File: config.mk
export PLATFORM = ihp-sg13g2
export DESIGN_NAME = input_debounce8
export DESIGN_NICKNAME = d
export VERILOG_FILES = /design/src/rtl/input_debounce8.sv
export SDC_FILE = /design/constraint.sdc
export NUM_CORES = 1
export LEC_CHECK = 0
export BUFFER_PORTS_ARGS = -buffer_cell sg13g2_buf_2
export CAP_MARGIN = 15
export CORE_ASPECT_RATIO = 1.1
export CORE_MARGIN = 17
export CORE_UTILIZATION = 47
export DETAILED_ROUTE_END_ITERATION = 7
export GPL_TIMING_DRIVEN = 1
export PLACE_DENSITY = 0.65
export SLEW_MARGIN = 20
export SYNTH_ARGS = -nofsm -noshare
export SYNTH_HDL_FRONTEND = slang
export SYNTH_SLANG_ARGS = --single-unit
File: constraint.sdc
create_clock -name CLK -period 1.6 [get_ports CLK]
set_clock_uncertainty 0.05 [all_clocks]
set_input_delay 0.16 -clock CLK [delete_from_list [all_inputs] [get_ports CLK]]
set_output_delay 0.16 -clock CLK [all_outputs]
set_load 0.005 [all_outputs]
File: src/rtl/input_debounce8.sv
// Two-flop synchroniser plus per-bit stability counter for the raw J1 header
// inputs. Define INPUT_DEBOUNCE8_EDGE_FLAGS_EN to add the RISE/FALL edge outputs.
module input_debounce8 #(
    parameter int WIDTH           = 8,
    parameter int CNT_W           = 16,
    parameter int DEBOUNCE_CYCLES = 12000
) (
    input  logic             CLK,
    input  logic             RESETN,
    input  logic [WIDTH-1:0] I,
    output logic [WIDTH-1:0] O,
    output logic             CHANGED
`ifdef INPUT_DEBOUNCE8_EDGE_FLAGS_EN
    ,
    output logic [WIDTH-1:0] RISE,
    output logic [WIDTH-1:0] FALL
`endif
);

    generate
        if (CNT_W < 1 || CNT_W > 32 || DEBOUNCE_CYCLES < 1 ||
            longint'(DEBOUNCE_CYCLES) > ((longint'(1) << CNT_W) - 1)) begin : g_bad_cfg
            $error("input_debounce8: DEBOUNCE_CYCLES must lie in 1 .. 2**CNT_W-1");
        end
    endgenerate

    localparam logic [CNT_W-1:0] LAST = CNT_W'(DEBOUNCE_CYCLES - 1);

    logic [WIDTH-1:0] s1_q;
    logic [WIDTH-1:0] s2_q;
    logic [WIDTH-1:0] o_q;
    logic [WIDTH-1:0] o_d;
    logic [CNT_W-1:0] cnt_q [WIDTH];
    logic [CNT_W-1:0] cnt_d [WIDTH];
    logic [WIDTH-1:0] upd;
    logic             changed_q;
    logic             changed_d;

    // A level is accepted only after LAST+1 consecutive mismatching samples;
    // any agreement with O in between throws the partial count away.
    always_comb begin
        o_d = o_q;
        upd = '0;
        for (int k = 0; k < WIDTH; k++) begin
            cnt_d[k] = cnt_q[k];
            if (s2_q[k] == o_q[k]) begin
                cnt_d[k] = '0;
            end else if (cnt_q[k] == LAST) begin
                o_d[k]   = s2_q[k];
                cnt_d[k] = '0;
                upd[k]   = 1'b1;
            end else begin
                cnt_d[k] = cnt_q[k] + CNT_W'(1);
            end
        end
        changed_d = |upd;
    end

    always_ff @(posedge CLK) begin
        if (!RESETN) begin
            s1_q      <= '0;
            s2_q      <= '0;
            o_q       <= '0;
            changed_q <= 1'b0;
            for (int k = 0; k < WIDTH; k++) begin
                cnt_q[k] <= '0;
            end
        end else begin
            s1_q      <= I;
            s2_q      <= s1_q;
            o_q       <= o_d;
            changed_q <= changed_d;
            cnt_q     <= cnt_d;
        end
    end

    assign O       = o_q;
    assign CHANGED = changed_q;

`ifdef INPUT_DEBOUNCE8_EDGE_FLAGS_EN
    logic [WIDTH-1:0] rise_q;
    logic [WIDTH-1:0] fall_q;
    logic [WIDTH-1:0] rise_d;
    logic [WIDTH-1:0] fall_d;

    // An updated bit always flips, so its new value alone gives the direction.
    always_comb begin
        rise_d = upd & o_d;
        fall_d = upd & ~o_d;
    end

    always_ff @(posedge CLK) begin
        if (!RESETN) begin
            rise_q <= '0;
            fall_q <= '0;
        end else begin
            rise_q <= rise_d;
            fall_q <= fall_d;
        end
    end

    assign RISE = rise_q;
    assign FALL = fall_q;
`endif

endmodule
### Yosys cells after proc, flatten, opt, wreduce, memory -nomap -nowiden

Index checks and enable logic that the tools add are counted.

| word-level totals | value |
|---|---|
| register bits after elaboration | 153 |
| input port bits | 10 |
| word-level logic and storage cells | 85 |
| output and inout port bits | 9 |

| operators by class | value |
|---|---|
| add/subtract/negate cells | 8 |
| eq/ne operators | 16 |
| bitwise operators | 9 |
| multiplexer cells | 16 |
| reductions and logical operators | 17 |

Operators by type and width:

| operator | count |
|---|---|
| 16-bit by 1-bit adder with 16-bit output, second input constant | 8 |
| 16-bit by 14-bit equality test with 1-bit output, second input constant | 8 |
| 3-bit OR reduction | 8 |
| 1-bit 2-to-1 mux | 16 |
| 2-bit AND reduction | 8 |
| 1-bit NOT | 9 |
| 1-bit equality test | 8 |
| 8-bit OR reduction | 1 |

### Longest topological paths before layout

| logic depth | value |
|---|---|
| depth in word-level cells | 4 |
| depth in mapped cells | 8 |
| mapped depth without buffers | 5 |

### Worst setup path before layout

Ideal clock, no wire load.

| timing | value |
|---|---|
| path type | flip-flop to flip-flop |
| start point | register cnt_q[113] in the netlist's numbering |
| end point | register cnt_q[126] in the netlist's numbering |
| stages on the path, launching flop included | 8 |
| data required time | 1428 ps |
| library setup time | 122 ps |
| slack | 355 ps |
| data arrival time | 1073 ps |
| period minus slack after synthesis | 1245 ps |
| path buffers | 2 |
| cells stage by stage | dfrbpq_1 and4_1 buf_1 and4_1 buf_1 nand4_1 xnor2_1 nor2b_1 |

| on the way | value |
|---|---|
| longest elaborated chain between the ends | 2 |
| elaborated cells on any way between the ends | 3 |
| those cells by class | add/sub: 1; eq/ne: 1; reduce/logical: 1 |

RTL lines:

| element | RTL line | source |
|---|---|---|
| start: declaration | 33 | `logic [CNT_W-1:0] cnt_q [WIDTH];` |
| start signal: assignment | 73 | `cnt_q <= cnt_d;` |
| parallel branches: the longest is 2 deep, another holds 16-bit by 1-bit adder with 16-bit output | - |  |

Parallel ways; which one is timed is not known.
A chain may end at the register's enable or synchronous reset.

### Final worst setup path

| timing | value |
|---|---|
| start point | register cnt_q[96] in the netlist's numbering |
| end point | register cnt_q[98] in the netlist's numbering |

The elaborated chain is that of the path after synthesis.

==> impl_metrics.csv <==
group,metric,value,unit
logic_synthesis,postSynth.topFlopCell,"sg13g2_dfrbpq_1",
clock_network,clkLatencyLatePin,370,ps
global_route,groute.usage.overall,6.22,%
power_and_ir_drop,p_comb_share,1.2,%
run_status,outcome,"complete, but fails checks",
critical_path,end_kind,"register",
power_and_ir_drop,total_power,9.57,mW
critical_path,critPathLaunchType,"register",
floorplan,fp.dieArea,40900,um^2
drt,num_vias,4962,
clock_network,post_cts_resized,0,
logic_synthesis,ys_ff_latch,153,
global_route,gr_ovfl_total,0,
final_layout,syn_to_final_growth,20.8,%
timing,tightest_slew,383,ps
drt,post_route_ant_nets,0,
placement,port_buffers,18,
critical_path,critical-path-max-stage-delay,250,ps
clock_network,number_of_buffers_added_by_the_clock_tree_synthesis_step,49,
critical_path,worstPathRequired,1800,ps
logic_synthesis,syn-instance-count,733,
timing,post-route-min-period,1450,ps
clock_network,tritoncts,"done",
flow_run,number_of_maximum_capacitance_constraint_violations,0,
placement,place_congestion,0.474,
critical_path,worst-endpoint-arrival,1650,ps
power_and_ir_drop,switching_power,1.35,mW
drt,wire_per_inst,18.8,um
clock_network,cts_buffer_depth,3,
timing,final-max-slew-violation-count,0,
timing,hold_viol_final,0,
logic_synthesis,synth.avg_cell_area,18.1,um^2
logic_synthesis,ys_seq_area_share,56.4,%
floorplan,core-area,27800,um^2
critical_path,timing.critical_path.cells,"and4_1, nand2_1, nor4_1, or2_1, buf_1, nor2_1",
power_and_ir_drop,power_switching_share,14.1,%
clock_network,clock_sinks,153,
logic_synthesis,synthesis.yosys.warnings,1,
placement,post-dp-hpwl,12900,um
drt,drc,0,
hold_path,hold_path.class,"register to register",
power_and_ir_drop,power.static_leakage,816,nW
clock_network,cts_max_level,5,
final_layout,final.fill_count,1469,
power_and_ir_drop,clock_network_fraction_of_total_power,44.3,%
power_and_ir_drop,power_frac_seq,54.5,%
floorplan,top_level_ports,19,
floorplan,initial_core_utilization,47.8,%
drt,drt_pre_antenna_iters,4,
final_layout,drive_above_1_share,8.47,%
logic_synthesis,synth_cell_type_count,27,
logic_synthesis,area_contributors_post_synth,"sg13g2_dfrbpq_1, sg13g2_xor2_1, sg13g2_nor2_1, sg13g2_xnor2_1, sg13g2_nand3_1",
clock_network,cts.clk_slew.worst_paths,20,ps
final_layout,insertedDiodeCount,0,
critical_path,worst_path_max_delay_cell,"sg13g2_and4_1",
logic_synthesis,synth.cell_area,13300,um^2
final_layout,nets,949,
critical_path,ff2ff_setup_slack,150,ps
timing,achievable-frequency,688,MHz
timing,finalCritPeriodShare,90.9,%
floorplan,std_cell_rows,46,
timing,timing.final.setup_violations,0,
timing,finalSetupTns,0,ps
clock_network,clk_root_buffer_cell,"sg13g2_buf_8",
drt,first_iter_violations,259,
critical_path,criticalPathCategory,"register to register",
power_and_ir_drop,worst_vdd_rail_ir_drop,29900,uV
power_and_ir_drop,p_per_area,596,nW/um^2
global_route,largest_net_degree_at_the_start_of_global_routing,17,
timing,max-slew-margin-rel,84.7,%
floorplan,dieHeight,210,um
power_and_ir_drop,internal_power,8.22,mW
floorplan,fp.dieW,194,um
drt,vias_per_cell,5.26,
timing,rsz0062_at_grt,"no",
timing,fanout_violations,1,
logic_synthesis,netlist.top_cell.by_area,"sg13g2_dfrbpq_1",
global_route,first_global_vias,5284,
global_route,grt_first_pass_wirelength,30500,um
global_route,number_of_antenna_violations_at_the_first_check_in_global_routing,0,
run_status,failed_checks,"max-fanout violations",
drt,route.final.wire_length,17700,um
floorplan,tap_cells,0,
logic_synthesis,synth_top_area_share,56.4,%
critical_path,crit_fanout,8,
cells by family after synthesis:
kind of cell              synth area share [%]
muxes                                    0.137
and+or+nand+nor                           25.3
DFF                                       56.4
xor gates and xnor gates                  14.0
buffers and inverters                     3.45
other                                   0.0546
AOI/OAI and AO/OA                        0.683
worst paths after layout:
path	start	to	cells after the start
max	cnt_q[96]$_SDFF_PP0_	cnt_q[98]$_SDFF_PP0_	6
min	s1_q[2]$_SDFF_PN0_	s2_q[2]$_SDFF_PN0_	1
max reg2reg	cnt_q[96]$_SDFF_PP0_	cnt_q[98]$_SDFF_PP0_	6
min reg2reg	s1_q[2]$_SDFF_PN0_	s2_q[2]$_SDFF_PN0_	1
sequential cells by signal, indices dropped and copies added, names as in the netlist:
register,cells
cnt_q,128
O,8
s1_q,8
s2_q,8
CHANGED,1
per-stage QoR:
| stage | hold slack (ps) | area [um^2] | setup WS [ps] | utilization (%) | cells |
|---|---|---|---|---|---|
| 3_5_place_dp | 204 | 14400 | 167 | 51.7 | 879 |
| 2_1_floorplan | 199 | 14400 | 355 | - | 885 |
| 5_1_grt | 214 | 16100 | 25.2 | 57.7 | 944 |
| 6_report | 209 | 16100 | 146 | 57.7 | 944 |
| 4_1_cts | 210 | 16100 | 159 | 57.7 | 944 |
| 3_3_place_gp | 202 | 14400 | 248 | 51.7 | 879 |
synth_stat cells (2+ instances only):
library cell,n
sg13g2_or4_1,2
sg13g2_nand4_1,32
sg13g2_and4_1,18
sg13g2_nand3_1,46
sg13g2_and2_1,35
sg13g2_nor2_1,139
sg13g2_buf_4,2
sg13g2_nand2b_1,13
sg13g2_a21oi_1,8
sg13g2_xnor2_1,47
sg13g2_o21ai_1,2
sg13g2_or2_1,8
sg13g2_nand2_1,41
sg13g2_nor4_1,13
sg13g2_nor3_1,14
sg13g2_xor2_1,81
sg13g2_inv_1,12
sg13g2_dfrbpq_1,153
sg13g2_nor2_2,4
sg13g2_buf_1,29
sg13g2_and3_1,6
sg13g2_buf_2,17
sg13g2_nor2b_1,7
power by group through the flow:
stage | sequential, mW | combinational [mW] | clock, mW
after CTS | 5.22 | 0.110 | 4.31
after global routing | 5.22 | 0.133 | 4.49
after detailed placement | 5.26 | 0.0958 | 0
after floorplan | 5.26 | 0.0743 | 0
after global placement | 5.26 | 0.0950 | 0
final | 5.22 | 0.114 | 4.23
cell usage in the layout, fill, tap and decap left out, types with 9 or more instances in the layout:
cell	n
sg13g2_buf_8	34
sg13g2_buf_2	24
sg13g2_nor3_1	14
sg13g2_inv_1	19
sg13g2_nand2b_1	13
sg13g2_tiehi	153
sg13g2_and2_1	35
sg13g2_xor2_1	81
sg13g2_dlygate4sd3_1	9
sg13g2_nand4_1	32
sg13g2_buf_1	17
sg13g2_xnor2_1	47
sg13g2_nor2_1	139
sg13g2_and4_1	18
sg13g2_dfrbpq_1	153
sg13g2_nor4_1	13
sg13g2_nand3_1	46
sg13g2_buf_16	16
sg13g2_nand2_1	41
timing repair:
item                      CTS  global route
hold buffers                9             0
hold endpoints to repair    9             0
setup buffers               0             0
cell type report:
class | count | area (um^2) | share of cell area, %
Clock buffer | 49 | 1500 | 9.37
Clock inverter | 7 | 38.1 | 0.237
Inverter | 12 | 65.3 | 0.407
Multi-Input combinational cell | 519 | 5330 | 33.2
Sequential cell | 153 | 7500 | 46.7
Tie cell | 153 | 1110 | 6.92
Timing Repair Buffer | 51 | 512 | 3.19
layer usage:
metal	wire [um]	global-route usage (%)	part of all wire, %
Metal5	0	0	0
Metal4	223	0.0317	1.3
Metal3	6960	8.97	39
Metal2	10500	16.6	59
worst max-delay path: cells and delay by family, from the launching register on:
| kind | cells | cell delay [ps] |
|---|---|---|
| and+or+nand+nor | 5 | 870 |
| buffers and inverters | 1 | 180 |
| DFF | 1 | 220 |
(Power assumes the default switching activity.)
